### config.mk
export PLATFORM = ihp-sg13g2
export DESIGN_NAME = pipe_scoreboard
export DESIGN_NICKNAME = d
export VERILOG_FILES = /design/src/rtl/pipe_scoreboard.sv
export SDC_FILE = /design/constraint.sdc
export NUM_CORES = 1
export LEC_CHECK = 0
export ABC_AREA = 1
export BUFFER_PORTS_ARGS = -buffer_cell sg13g2_buf_4
export CAP_MARGIN = 0
export CORE_MARGIN = 30
export CORE_UTILIZATION = 61
export DETAILED_ROUTE_END_ITERATION = 16
export PLACE_DENSITY_LB_ADDON = 0.12
export RECOVER_POWER = 100
export SLEW_MARGIN = 0
export SYNTH_ARGS = -nofsm -noshare
export SYNTH_HDL_FRONTEND = slang
export SYNTH_SLANG_ARGS = --single-unit
### constraint.sdc
create_clock -name clock -period 3 [get_ports clock]
set_input_delay 0.9 -clock clock [delete_from_list [all_inputs] [get_ports clock]]
set_output_delay 0.9 -clock clock [all_outputs]
set_load 0.05 [all_outputs]
### src/rtl/pipe_scoreboard.sv
// ---------------------------------------------------------------------------
// pipe_scoreboard
//   Register scoreboard for the in-order pipeline. It records the destination
//   of every instruction leaving decode for DEPTH post-decode stages
//   (stage 0 = EX ... stage DEPTH-1 = WB). From that state it derives the
//   decode stall and the per-operand forwarding selects. Each instruction
//   carries the first stage at which its result can be forwarded (issue_lat),
//   so ALU ops (0) and loads (1) go through the same lookup at any depth.
//
// Parameters
//   REG_AW        register address width (2^REG_AW tracked regs, R0 included)
//   DEPTH         tracked post-decode stages, 2..8
//   SEL_W         forwarding select width, 2^SEL_W >= DEPTH+1
//   FLUSH_STAGES  youngest entries killed by flush, 0..DEPTH
//
// Ports
//   clock, reset             rising-edge clock, synchronous active-high reset
//   issue_valid/wen/dest/lat instruction presented by decode this cycle
//   src1/src2, srcN_used     operand addresses and read enables
//   hold                     freeze every entry in place
//   flush                    taken branch: drop the youngest FLUSH_STAGES
//   stall                    decode must not advance
//   fwd_sel1/fwd_sel2        0 = register file, k+1 = result bus of stage k
//   busy                     at least one valid entry in flight
//   stall_count              (PIPE_SCOREBOARD_STATS_EN only) saturating count
//                            of advancing cycles spent stalled
//
// Build option
//   PIPE_SCOREBOARD_STATS_EN  adds the stall_count port and its counter.
// ---------------------------------------------------------------------------

// Per-operand lookup: finds the youngest in-flight writer of src_i and tells
// whether its result is already forwardable.
module pipe_scoreboard_lookup #(
  parameter int REG_AW = 4,
  parameter int DEPTH  = 3,
  parameter int SEL_W  = 3
) (
  input  logic [DEPTH-1:0]             valid_i,
  input  logic [DEPTH-1:0]             wen_i,
  input  logic [DEPTH-1:0][REG_AW-1:0] dest_i,
  input  logic [DEPTH-1:0][SEL_W-1:0]  lat_i,
  input  logic [REG_AW-1:0]            src_i,
  input  logic                         used_i,
  output logic                         hazard_o,
  output logic [SEL_W-1:0]             sel_o
);
  logic             hit;
  logic [SEL_W-1:0] hit_k;
  logic [SEL_W-1:0] hit_lat;

  // Scan oldest to youngest so the lowest matching index wins.
  always_comb begin
    hit     = 1'b0;
    hit_k   = '0;
    hit_lat = '0;
    for (int k = DEPTH - 1; k >= 0; k--) begin
      if (used_i && valid_i[k] && wen_i[k] && (dest_i[k] == src_i)) begin
        hit     = 1'b1;
        hit_k   = SEL_W'(k);
        hit_lat = lat_i[k];
      end
    end
  end

  // Youngest writer has not yet reached its forwardable stage.
  assign hazard_o = hit && (hit_k < hit_lat);
  assign sel_o    = (hit && !hazard_o) ? SEL_W'(hit_k + SEL_W'(1)) : '0;
endmodule

module pipe_scoreboard #(
  parameter int REG_AW       = 4,
  parameter int DEPTH        = 3,
  parameter int SEL_W        = 3,
  parameter int FLUSH_STAGES = 1
) (
  input  logic              clock,
  input  logic              reset,
  input  logic              issue_valid,
  input  logic              issue_wen,
  input  logic [REG_AW-1:0] issue_dest,
  input  logic [SEL_W-1:0]  issue_lat,
  input  logic [REG_AW-1:0] src1,
  input  logic [REG_AW-1:0] src2,
  input  logic              src1_used,
  input  logic              src2_used,
  input  logic              hold,
  input  logic              flush,
  output logic              stall,
  output logic [SEL_W-1:0]  fwd_sel1,
  output logic [SEL_W-1:0]  fwd_sel2,
`ifdef PIPE_SCOREBOARD_STATS_EN
  output logic [15:0]       stall_count,
`endif
  output logic              busy
);
  typedef struct packed {
    logic              valid;
    logic              wen;
    logic [REG_AW-1:0] dest;
    logic [SEL_W-1:0]  lat;
  } entry_t;

  entry_t [DEPTH-1:0] ent_q, ent_d;

  // Flattened per-field views feeding the lookups.
  logic [DEPTH-1:0]             ent_valid;
  logic [DEPTH-1:0]             ent_wen;
  logic [DEPTH-1:0][REG_AW-1:0] ent_dest;
  logic [DEPTH-1:0][SEL_W-1:0]  ent_lat;

  for (genvar k = 0; k < DEPTH; k++) begin : g_flat
    assign ent_valid[k] = ent_q[k].valid;
    assign ent_wen[k]   = ent_q[k].wen;
    assign ent_dest[k]  = ent_q[k].dest;
    assign ent_lat[k]   = ent_q[k].lat;
  end

  // Operand lookups, index 0 = src1, index 1 = src2.
  logic [1:0][REG_AW-1:0] op_src;
  logic [1:0]             op_used;
  logic [1:0]             op_haz;
  logic [1:0][SEL_W-1:0]  op_sel;

  assign op_src  = {src2, src1};
  assign op_used = {src2_used, src1_used};

  for (genvar n = 0; n < 2; n++) begin : g_op
    pipe_scoreboard_lookup #(
      .REG_AW (REG_AW),
      .DEPTH  (DEPTH),
      .SEL_W  (SEL_W)
    ) u_lookup (
      .valid_i  (ent_valid),
      .wen_i    (ent_wen),
      .dest_i   (ent_dest),
      .lat_i    (ent_lat),
      .src_i    (op_src[n]),
      .used_i   (op_used[n]),
      .hazard_o (op_haz[n]),
      .sel_o    (op_sel[n])
    );
  end

  // A hazard only matters when something is actually trying to issue; a
  // stall also blanks the selects so the held instruction sees no bypass.
  assign stall    = issue_valid & (|op_haz);
  assign fwd_sel1 = stall ? '0 : op_sel[0];
  assign fwd_sel2 = stall ? '0 : op_sel[1];
  assign busy     = |ent_valid;

  // Next state: shift on advance, insert issue or bubble at entry 0, then
  // apply the flush kill to the youngest indices (in place when held).
  always_comb begin
    ent_d = ent_q;
    if (!hold) begin
      for (int k = DEPTH - 1; k >= 1; k--) begin
        ent_d[k] = ent_q[k-1];
      end
      ent_d[0].valid = issue_valid & ~stall & ~flush;
      ent_d[0].wen   = issue_wen;
      ent_d[0].dest  = issue_dest;
      ent_d[0].lat   = issue_lat;
    end
    if (flush) begin
      for (int k = 0; k < FLUSH_STAGES; k++) begin
        ent_d[k].valid = 1'b0;
      end
    end
  end

  always_ff @(posedge clock) begin
    if (reset) begin
      ent_q <= '0;
    end else begin
      ent_q <= ent_d;
    end
  end

`ifdef PIPE_SCOREBOARD_STATS_EN
  logic [15:0] stall_cnt_q, stall_cnt_d;

  // Only advancing stalled cycles are counted; saturates at all-ones.
  always_comb begin
    stall_cnt_d = stall_cnt_q;
    if (stall && !hold && (stall_cnt_q != 16'hFFFF)) begin
      stall_cnt_d = stall_cnt_q + 16'd1;
    end
  end

  always_ff @(posedge clock) begin
    if (reset) begin
      stall_cnt_q <= '0;
    end else begin
      stall_cnt_q <= stall_cnt_d;
    end
  end

  assign stall_count = stall_cnt_q;
`endif
endmodule

Word-level counts from Yosys, hierarchy flattened
Cells that the tools add are included.
W data, S select, Z words.
{ "word_totals": {"register_bits": 27, "in_bits": 23, "out_inout_bits": 8, "wordCells": 76} }
{ "classes": {"n_addsub": 2, "order_cmp": 2, "eq_ne": 6, "mux": 22, "bitwise": 5, "reduce_logical": 27} }
{ "op_table": {"columns": ["op", "count"], "rows": [
  ["$mux W3", 10],
  ["$eq A4 B4 Y1", 6],
  ["$logic_and A1 B1 Y1", 22],
  ["$mux W2", 6],
  ["$add A2 B1 Y3 const B", 2],
  ["$lt A2 B3 Y1", 2],
  ["$mux W1", 6],
  ["$reduce_or A2 Y1", 2],
  ["$and A1 B1 Y1", 3],
  ["$reduce_or A3 Y1", 1],
  ["$logic_not A1 Y1", 2],
  ["$not A1 Y1", 2]
]} }

Logic depth before layout (Yosys ltp)
Gate-level depths: netlist (run 1).
{ "depth": {"word_depth": 13, "mapped_depth": 13} }

Modules after synthesis
Synthesis (run 1) repeated with hierarchy kept, for this count alone.
{ "unflattened": {"hier_cells": 255, "hier_area_um2": 3877.3} }
{ "by_module_without_submodules": {"columns": ["mod", "instances", "cells_each", "area_per_inst_um2", "seq_area_each_um2"], "rows": [
  ["pipe_scoreboard", 1, 131, 2701.6, 1322.7],
  ["pipe_scoreboard_lookup", 2, 62, 587.8, 0.0]
]} }

Worst setup path before layout (run 1)
No wires, ideal clock.
{ "synth_path": {"kind": "input-to-output", "from": "in src2_used", "to": "out fwd_sel2[0]", "t_arrival_ns": 1.832, "t_required_ns": 2.100, "slack_ns": 0.268, "stages": 12, "n_path_buf": 0, "path_cell_list": "inv_1 > nor2_1 > nand3_1 > nor2_2 > nand2_1 > nor2b_1 > nor2b_2 > nand2_2 > nand2_2 > nand2_2 > nand2_2 > nor2b_1"} }
{ "synth_via": {"elab_chain_cells": 12, "word_cells_on_any_way": 27, "cone_classes": "add/sub: 1; order compare: 1; mux: 11; bitwise: 1; reduce/logical: 13"} }
{ "synth_lines": {"columns": ["element", "line_no", "source"], "rows": [
  ["start, declared", "86", "input logic src2_used,"],
  ["$logic_and A1 B1 Y1 (3 in series)", "58", "if (used_i && valid_i[k] && wen_i[k] && (dest_i[k] == src_i)) begin"],
  ["$mux W2 or $mux W3 (tied branches) (3 in series)", "58", null],
  ["$lt A2 B3 Y1", "67", "assign hazard_o = hit && (hit_k < hit_lat);"],
  ["$logic_and A1 B1 Y1", "67", null],
  ["$logic_not A1 Y1", "68", "assign sel_o = (hit && !hazard_o) ? SEL_W'(hit_k + SEL_W'(1)) : '0;"],
  ["$logic_and A1 B1 Y1", "68", null],
  ["$mux W3", "68", null],
  ["$mux W3 *", "149", "assign fwd_sel2 = stall ? '0 : op_sel[1];"],
  ["end, declared", "91", "output logic [SEL_W-1:0] fwd_sel2,"]
]} }
Mark *: on every way between the ends. The rest lies on a longest branch, timed or not.

Worst setup path in the final report (run 1)
{ "layout_path": {"from": "in src1[2]", "to": "out fwd_sel1[1]"} }
{ "layout_via": {"elab_chain_cells": 11, "word_cells_on_any_way": 24, "cone_classes": "add/sub: 1; order compare: 1; eq/ne: 3; mux: 11; bitwise: 1; reduce/logical: 7"} }
{ "layout_lines": {"columns": ["element", "line_no", "source"], "rows": [
  ["start, declared", "83", "input logic [REG_AW-1:0] src1,"],
  ["$eq A4 B4 Y1", "58", null],
  ["$logic_and A1 B1 Y1", "58", null],
  ["$mux W2 or $mux W3 (tied branches) (3 in series)", "58", null],
  ["$lt A2 B3 Y1", "67", null],
  ["$logic_and A1 B1 Y1", "67", null],
  ["$logic_not A1 Y1", "68", null],
  ["$logic_and A1 B1 Y1", "68", null],
  ["$mux W3", "68", null],
  ["$mux W3 *", "148", "assign fwd_sel1 = stall ? '0 : op_sel[0];"],
  ["end, declared", "90", "output logic [SEL_W-1:0] fwd_sel1,"]
]} }
Marks and branches as above.

==> impl_metrics.csv, run 1 <==
group,metric,value,unit
cells_and_area,drive_gt1_share,19.7,%
cts,cts_max_path_buffers,2,
sta,clock_skew,3.83,ps
synthesis,synth_area,0.00298,mm2
sta,setup_viol,0,
routing,num_vias,1452,
synthesis,ys_warn_count,1,
setup_path,cpMaxStageDelayCell,"nand3_1",
place,place.port_buffers,28,
setup_path,max_stage_delay,140,ps
setup_path,ff2ff_path_depth,9,
synthesis,ys_seq_elements,27,
cts,cts-root-buf,"buf_4",
setup_path,end_kind,"primary output",
synthesis,synth_top_area_share,44.4,%
sta,fanout_violations,0,
cts,hold_buffers,0,
min_path,whs_path_depth,2,
routing,vias_per_cell,5.40,
global_routing,grt_max_degree,9,
min_path,hp-class,"flip-flop to flip-flop",
synthesis,synth.largest_area_cell,"dfrbpq_1",
cells_and_area,syn2layout_area_growth,21.7,%
sta,fin_crit,2850,ps
setup_path,critPathLaunchType,"input port",
setup_path,required,2100,ps
sta,rsz0062_at_grt,"no",
synthesis,ys_seq_area_share,44.4,%
routing,first_pass_iters,4,
cts,cts_sinks,27,
global_routing,grtUsageTotal,4.73,%
synthesis,post-synth-top-count-cell,"a21oi_1",
synthesis,ys_types,23,
pwr,powerDensity,206,mW/mm2
die,start_util,62.9,%
sta,slew_headroom,91.2,%
min_path,min_from,"ent_lat[8]$_SDFFE_PP0N_",
sta,fmax,351,MHz
place,place_hpwl,4650,um
cts,cts_tree,"built",
global_routing,grt_pass1_wl,9240,um
run_status,status,"finished clean",
die,fp.dieH,130,um
synthesis,synth_ff_type,"dfrbpq_1",
die,ios,31,
die,dieArea,0.0169,mm2
cells_and_area,fin_nets,293,
global_routing,grt_overflow_total,0,
place,globalplace.congestion,0.502,
cts,insertion_delay,190,ps
routing,wl,5540,um
setup_path,arrival,1950,ps
sta,final-hold-violation-count,0,
setup_path,critPathMaxFanout,3,
synthesis,synth_common_cells,"a21oi_1, dfrbpq_1, o21ai_1",
sta,maxSlewViolCount,0,
setup_path,r2r_end,"ent_q[8]$_SDFFE_PP0N_",
die,tap_cells,0,
pwr,p_leak,87.4,nW
min_path,holdPathEnd,"ent_lat[8]$_SDFFE_PP0N_",
sta,worstMarginPinSlew,220,ps
cts,ctsResizeCount,0,
pwr,power,0.749,mW
cells_and_area,fillCellCount,226,
sta,period_share,95.0,%
cells_and_area,antennaDiodeCount,0,
cts,postCtsSetupBuffers,0,
cells_and_area,final_util,76.6,%
setup_path,rr_startpoint,"ent_q[26]$_SDFFE_PP0N_",
die,coreArea,0.00474,mm2
global_routing,antenna_found_initial,0,
cts,cts_htree_levels,2,
setup_path,worstPathCellList,"buf_4 -> inv_1 -> nor2_1 -> nor2_1 -> nand2_1 -> nor2_1 -> nand3_1 -> nand2_2 -> nand3_1 -> nand2_2 -> nand2_2 -> nand2_2 -> nor2b_1 -> buf_2",
cts,numCtsBuffers,5,
routing,drc,0,
die,die-width,130,um
global_routing,grt_pass1_vias,1487,
pwr,vdd_drop_max,1.99,mV
setup_path,crit_top_cell,"nand2_2",
synthesis,synthCells,207,
job,max-cap-violations,0,
routing,wire_per_inst,20.6,um
synthesis,synth_area_per_cell,14.4,um2
die,row_count,18,
sta,tns,0,ps
synthesis,synth_area_leaders,"dfrbpq_1, a21oi_1, o21ai_1, xnor2_1, inv_1",
routing,drtIter0Drc,45,
cts,clk_pin_slew,50,ps
routing,drtAntennaViolNets,0,
setup_path,reg2reg_slack,1900,ps
setup_path,timing_worst_setup_path_type,"input port to primary output",
[worst max-delay path, delay by kind of cell]
family | cells | cell delay, ps
simple gates | 11 | 800
buf+inv | 3 | 240
[worst max path at each step]
stage,depth (start not counted),slack [ps],endpoint,from
floorplan,12,270,fwd_sel2[0],src2_used
global placement,11,250,fwd_sel1[0],src1[1]
detailed placement,11,220,fwd_sel1[1],src1[1]
CTS,11,220,fwd_sel1[1],src1[1]
global route,14,50,fwd_sel2[1],src1[2]
finish,14,150,fwd_sel1[1],src1[2]
[cell usage in the layout, fill, tap and decap left out, drive strengths merged]
cell type,synthesis,routed
tielo,1,2
and2,1,1
tiehi,1,27
nor2,17,17
nand2,25,25
dlygate4sd2,0,1
inv,26,27
o21ai,27,27
nand3,8,8
a22oi,1,1
a21oi,29,29
xnor2,15,15
nor3,1,1
buf,9,42
or3,1,1
and3,1,1
nor2b,9,9
dfrbpq,27,27
xor2,8,8
[registers in the layout, indices dropped and copies added (netlist names)]
signal    cells
ent_dest     12
ent_lat       9
ent_q         6
[per-layer routing]
metal	part of all wire [%]	global-route usage, %	routed length, um
Metal2	54	12.0	2970
Metal3	43	7.24	2400
Metal4	3.1	0.212	170
Metal5	0	0	0
[metrics by stage]
stage	worst slack (ps)	cell area (um2)	cells	hold slack, ps
after global routing	47.8	3630	269	305
after CTS	218	3670	269	297
after detailed placement	225	3590	263	283
after global placement	254	3590	263	288
final	150	3630	269	296
after floorplan	268	3180	234	271
[power by group]
group | internal, mW | switching [mW]
combinational | 0.0412 | 0.0481
sequential | 0.510 | 0.0133
clock | 0.0626 | 0.0733
[cells by family after synthesis]
kind of cell	after synthesis	synth area share, %
and+or+nand+nor	63	19.3
AOI/OAI and AO/OA	57	17.4
buffers and inverters	35	7.19
DFF	27	44.4
xor gates and xnor gates	23	11.2
other	2	0.487
[layout make-up]
cell class | instances | area [um2] | area share [%]
Clock buffer | 5 | 72.6 | 2.00
Sequential cell | 27 | 1320 | 36.5
Multi-Input combinational cell | 143 | 1430 | 39.4
Tie cell | 29 | 210 | 5.80
Timing Repair Buffer | 38 | 443 | 12.2
Inverter | 26 | 145 | 4.00
Clock inverter | 1 | 5.44 | 0.150
Note: power is estimated with default switching activity, not from simulation.
==> run 2: changes to the inputs <==
BUFFER_PORTS_ARGS = not set   (was -buffer_cell sg13g2_buf_4)
CORE_UTILIZATION = 65   (was 61)
DONT_BUFFER_PORTS = 1   (was not set)
==> run 2 against run 1 <==
Hold slack improved by 10 ps. Highest routed layer unchanged. Non-clock buffer count is 28 lower. Largest power group unchanged. Clock-buffer cell count unchanged. Maximum frequency is 2.2% higher. Sequential power hardly changed. Setup slack improved by 62 ps. Global-route usage about the same. Sequential share of layout area grew 4.5 points.
==> impl_metrics.csv, run 2 (synthesized netlist as in run 1, its figures left out) <==
group,metric,value,unit
run_status,status,"finished clean",
die,row_count,17,
global_routing,grt_max_degree,37,
sta,fanout_violations,0,
sta,maxSlewViolCount,0,
place,dp_slack,279,ps
setup_path,reg2reg_slack,1860,ps
die,tap_cells,0,
cells_and_area,antennaDiodeCount,0,
sta,tns,0,ps
setup_path,timing_worst_setup_path_type,"input port to primary output",
cts,numCtsBuffers,5,
pwr,powerDensity,213,mW/mm2
pwr,vdd_drop_max,2.56,mV
routing,routedLengthmetal2,2990,um
cts,cts_tree,"built",
setup_path,end_kind,"primary output",
routing,drtIter0Drc,70,
cts,cts_sinks,27,
job,max-cap-violations,0,
cells_and_area,syn2layout_area_growth,8.47,%
sta,timing.hold.ws,306,ps
cts,insertion_delay,200,ps
setup_path,critPathMaxFanout,3,
cts,clk_pin_slew,80,ps
sta,worstMarginPinSlew,228,ps
cells_and_area,drive_gt1_share,12.4,%
sta,final-hold-violation-count,0,
cts,cts-root-buf,"buf_2",
min_path,hp-class,"flip-flop to flip-flop",
sta,setup_viol,0,
routing,first_pass_iters,4,
sta,fin_ws,213,ps
sta,clock_skew,7.01,ps
cts,cts_htree_levels,2,
sta,slew_headroom,90.9,%
sta,fin_crit,2790,ps
die,start_util,69.0,%
global_routing,grt_pass1_vias,1387,
setup_path,critPathLaunchType,"input port",
cells_and_area,mostFrequentLayoutCell,"a21oi_1",
routing,wire_per_inst,22.6,um
cts,cts_max_path_buffers,2,
setup_path,required,2100,ps
sta,fmax,359,MHz
sta,rsz0062_at_grt,"no",
cells_and_area,fin_nets,265,
global_routing,grt_pass1_wl,8490,um
place,place_area,0.00319,mm2
place,globalplace.congestion,0.503,
routing,num_vias,1329,
die,coreArea,0.00432,mm2
routing,drtAntennaViolNets,0,
cts,ctsResizeCount,0,
place,place.port_buffers,0,
routing,wl,5450,um
global_routing,antenna_found_initial,0,
cells_and_area,layout_common_cells,"a21oi_1, o21ai_1, dfrbpq_1, tiehi, inv_1",
sta,period_share,92.9,%
routing,dr_wl_metal3,2240,um
cts,postCtsSetupBuffers,0,
die,ios,31,
routing,vias_per_cell,5.51,
die,dieArea,0.0163,mm2
global_routing,grt_overflow_total,0,
pwr,p_leak,80.5,nW
global_routing,grtUsageTotal,4.77,%
cells_and_area,largest_register_ff_count,12,
routing,wl_metal4,218,um
cells_and_area,final_cell_area,0.00323,mm2
die,fp.dieH,128,um
place,place_hpwl,4560,um
die,die-width,128,um
setup_path,arrival,1890,ps
cts,hold_buffers,0,
routing,drc,0,
run 2: changes by cell type in the layout (fill, tap and decap cells not counted), sizes merged:
cell / delta
dlygate4sd2: -1
buf: -27
run 2: cell type report:
type                       instances  area, um2
clock buffer                       5       45.4
clock inverter                     1       5.44
multi-input combinational        143       1420
tie                               29        210
timing repair buffer              10       79.8
fill                             207       1090
inverter                          26        145
sequential                        27       1320
run 2: worst max-delay path: stages:
cell,delay (ps)
inv_1,40
nor2_1,30
nor2_1,60
nand2_1,50
nor2_1,90
nand3_1,100
nand2_2,50
nand3_1,150
nand2_2,70
nand2_1,110
nand2_2,50
nor2b_1,40
buf_2,130
run 2: routing by layer:
metal   part of all wire [%]  track usage, %
Metal2                    55            12.3
Metal4                   4.0           0.515
Metal3                    41            6.99
Metal5                     0               0
run 2: where the power goes:
group	internal [mW]	switching [mW]
Sequential	0.507	0.0131
Combinational	0.0271	0.0386
Clock	0.0346	0.0695
Total	0.569	0.121
run 2: per-stage QoR:
| stage | cells | power (mW) | utilization [%] |
|---|---|---|---|
| 2_1_floorplan | 234 | 0.584 | - |
| 3_3_place_gp | 235 | 0.591 | 73.8 |
| 3_5_place_dp | 235 | 0.595 | 73.8 |
| 4_1_cts | 241 | 0.693 | 75.0 |
| 5_1_grt | 241 | 0.711 | 74.8 |
| 6_report | 241 | 0.690 | 74.8 |
run 2: path summary, 6_finish.rpt:
check | from | to | cells past startpoint
hold / removal | ent_lat[8]$_SDFFE_PP0N_ | ent_lat[8]$_SDFFE_PP0N_ | 2
hold reg to reg | ent_lat[8]$_SDFFE_PP0N_ | ent_lat[8]$_SDFFE_PP0N_ | 2
setup / recovery | src1[2] | fwd_sel2[0] | 13
setup reg to reg | ent_q[16]$_SDFFE_PP0N_ | ent_q[8]$_SDFFE_PP0N_ | 10
==> run 3: changes to the inputs <==
CORE_UTILIZATION = 64   (was 65)
SYNTH_HIERARCHICAL = 1   (was not set)
clock period = 2.73 ns   (was 3 ns; I/O delays follow)
==> run 3 against run 2 <==
Via count up 17%. Clock-buffer cell count unchanged. Largest cell class unchanged. Critical path type unchanged. Hold slack better by 6.6 ps. Sequential cell count is the same. Cell count up 18%. Wire length is 14% higher. Setup slack worse by 100 ps. Non-clock buffer count shrank 2. Core utilization down 10 points.
==> impl_metrics.csv, run 3 <==
group,metric,value,unit
global_routing,grt_max_degree,29,
cts,cts_htree_levels,2,
cts,ctsResizeCount,0,
die,row_count,20,
cells_and_area,fillCellCount,326,
cells_and_area,mostFrequentLayoutCell,"nor2_1",
pwr,net-switching-power,0.150,mW
sta,final-hold-violation-count,0,
global_routing,grt_pass1_wl,9930,um
setup_path,required,1910,ps
cells_and_area,syn2layout_area_growth,-2.67,%
setup_path,critPathMaxFanout,5,
setup_path,rr_startpoint,"ent_dest[2]$_SDFFE_PP0N_",
cells_and_area,multiInputGateArea,0.00201,mm2
sta,period_share,95.9,%
cts,cts_sinks,27,
die,tap_cells,0,
synthesis,synth_area,0.00388,mm2
min_path,hp-class,"flip-flop to flip-flop",
synthesis,ys_warn_count,5,
global_routing,grt_pass1_vias,1616,
min_path,min_from,"ent_lat[3]$_SDFFE_PP0N_",
pwr,p_leak,140,nW
pwr,vdd_drop_max,2.73,mV
setup_path,worstSetupStartpoint,"src2[2]",
routing,drc,0,
synthesis,synth_ff_type,"dfrbpq_1",
synthesis,synth_area_per_cell,15.2,um2
synthesis,synthCells,255,
setup_path,arrival,1800,ps
pwr,powerDensity,218,mW/mm2
cells_and_area,fin_nets,309,
sta,setup_viol,0,
cells_and_area,layout_common_cells,"nor2_1, nor2_2, nand2_1",
synthesis,post-synth-top-count-cell,"nor2_2",
cts,hold_buffers,0,
cells_and_area,ff_latch_area,0.00132,mm2
routing,vias_per_cell,5.46,
sta,fin_crit,2620,ps
place,place.port_buffers,0,
sta,timing.hold.ws,313,ps
place,place_hpwl,5040,um
sta,rsz0062_at_grt,"no",
sta,tns,0,ps
synthesis,ys_seq_elements,27,
pwr,netSwitchingFraction,18.2,%
die,fp.dieH,138,um
die,die-width,138,um
die,dieArea,0.0190,mm2
cts,cts_tree,"built",
die,ios,31,
place,globalplace.congestion,0.514,
setup_path,end_kind,"primary output",
synthesis,ys_seq_area_share,34.1,%
pwr,pwr-share-comb,11.6,%
cts,cts_max_path_buffers,2,
setup_path,timing_worst_setup_path_type,"input port to primary output",
die,coreArea,0.00584,mm2
routing,drtIter0Drc,72,
sta,fmax,382,MHz
cts,postCtsSetupBuffers,0,
place,dp_cells,279,
cells_and_area,antennaDiodeCount,0,
die,start_util,66.4,%
cts,numCtsBuffers,5,
global_routing,grt_overflow_total,0,
job,max-cap-violations,0,
run_status,status,"finished clean",
cts,clk_pin_slew,50,ps
setup_path,critPathLaunchType,"input port",
sta,maxSlewViolCount,0,
cts,cts-root-buf,"buf_4",
routing,wl,6230,um
sta,worstMarginPinSlew,454,ps
synthesis,ys_types,26,
global_routing,antenna_found_initial,0,
setup_path,reg2reg_slack,1550,ps
cells_and_area,largest_register_ff_count,12,
pwr,intPower,0.673,mW
routing,drtAntennaViolNets,0,
routing,num_vias,1555,
synthesis,synth_common_cells,"nor2_2, nand2_1, dfrbpq_1",
sta,clock_skew,1.76,ps
synthesis,synth_top_area_share,34.1,%
cells_and_area,final_cells,285,
synthesis,synth_area_leaders,"dfrbpq_1, nor2_2, nor3_2, buf_16, nand2_1",
cts,insertion_delay,190,ps
synthesis,synth.largest_area_cell,"dfrbpq_1",
global_routing,grtUsageTotal,4.55,%
pwr,clock_power_share,18.0,%
sta,fanout_violations,0,
routing,wire_per_inst,21.8,um
routing,first_pass_iters,4,
sta,slew_headroom,81.9,%
pwr,power_frac_seq,70.4,%
cells_and_area,drive_gt1_share,23.9,%
==> run 3: power groups by stage <==
stage | logic, mW | clock network [mW] | registers, mW
6_report | 0.0956 | 0.148 | 0.579
5_1_grt | 0.106 | 0.167 | 0.581
4_1_cts | 0.101 | 0.154 | 0.580
3_5_place_dp | 0.100 | 0 | 0.587
3_3_place_gp | 0.0979 | 0 | 0.586
2_1_floorplan | 0.115 | 0 | 0.582
==> run 3: kinds of logic (layout without fill, tap and decap cells) <==
logic type                Yosys count  in the layout  synth area share, %
AOI/OAI and AO/OA                  13             13                 3.32
xor gates and xnor gates           18             18                 6.74
buffers and inverters              26             30                 11.1
DFF                                27             27                 34.1
other                               3             29                0.562
and+or+nand+nor                   168            168                 44.1
==> run 3: cell type report <==
class,instances,share of cell area [%]
clock inverter,1,0.144
inverter,16,2.40
clock buffer,5,1.92
timing repair buffer,8,1.73
tie,29,5.58
multi-input combinational,199,53.2
sequential,27,35.0
==> run 3: metal layers <==
layer,wire length [um],vias to the layer above,track usage [%]
Metal1,-,863,-
Metal2,3400,676,11.2
Metal3,2780,16,7.41
Metal4,46,0,0
Metal5,0,-,0
==> run 3: final timing paths <==
path	endpoint	cells past startpoint
max reg2reg	ent_q[8]$_SDFFE_PP0N_	9
max	stall	8
min	ent_lat[6]$_SDFFE_PP0N_	2
min reg2reg	ent_lat[6]$_SDFFE_PP0N_	2
==> run 3: critical path, stage by stage <==
cell     delay (ps)
xor2_1           90
nor3_1          190
nand3_1         110
nand2_1          60
nor2b_2         120
nor2_1           60
nor2b_2          90
buf_1           250
==> run 3: stage by stage <==
stage | worst slack (ps) | util, % | power [mW] | instance area (um2)
2_1_floorplan | 59.5 | - | 0.697 | 4070
3_3_place_gp | 132 | 66.4 | 0.684 | 3880
3_5_place_dp | 99.9 | 66.4 | 0.687 | 3880
4_1_cts | 97.7 | 67.7 | 0.835 | 3960
5_1_grt | 24.6 | 64.6 | 0.854 | 3770
6_report | 112 | 64.6 | 0.823 | 3770
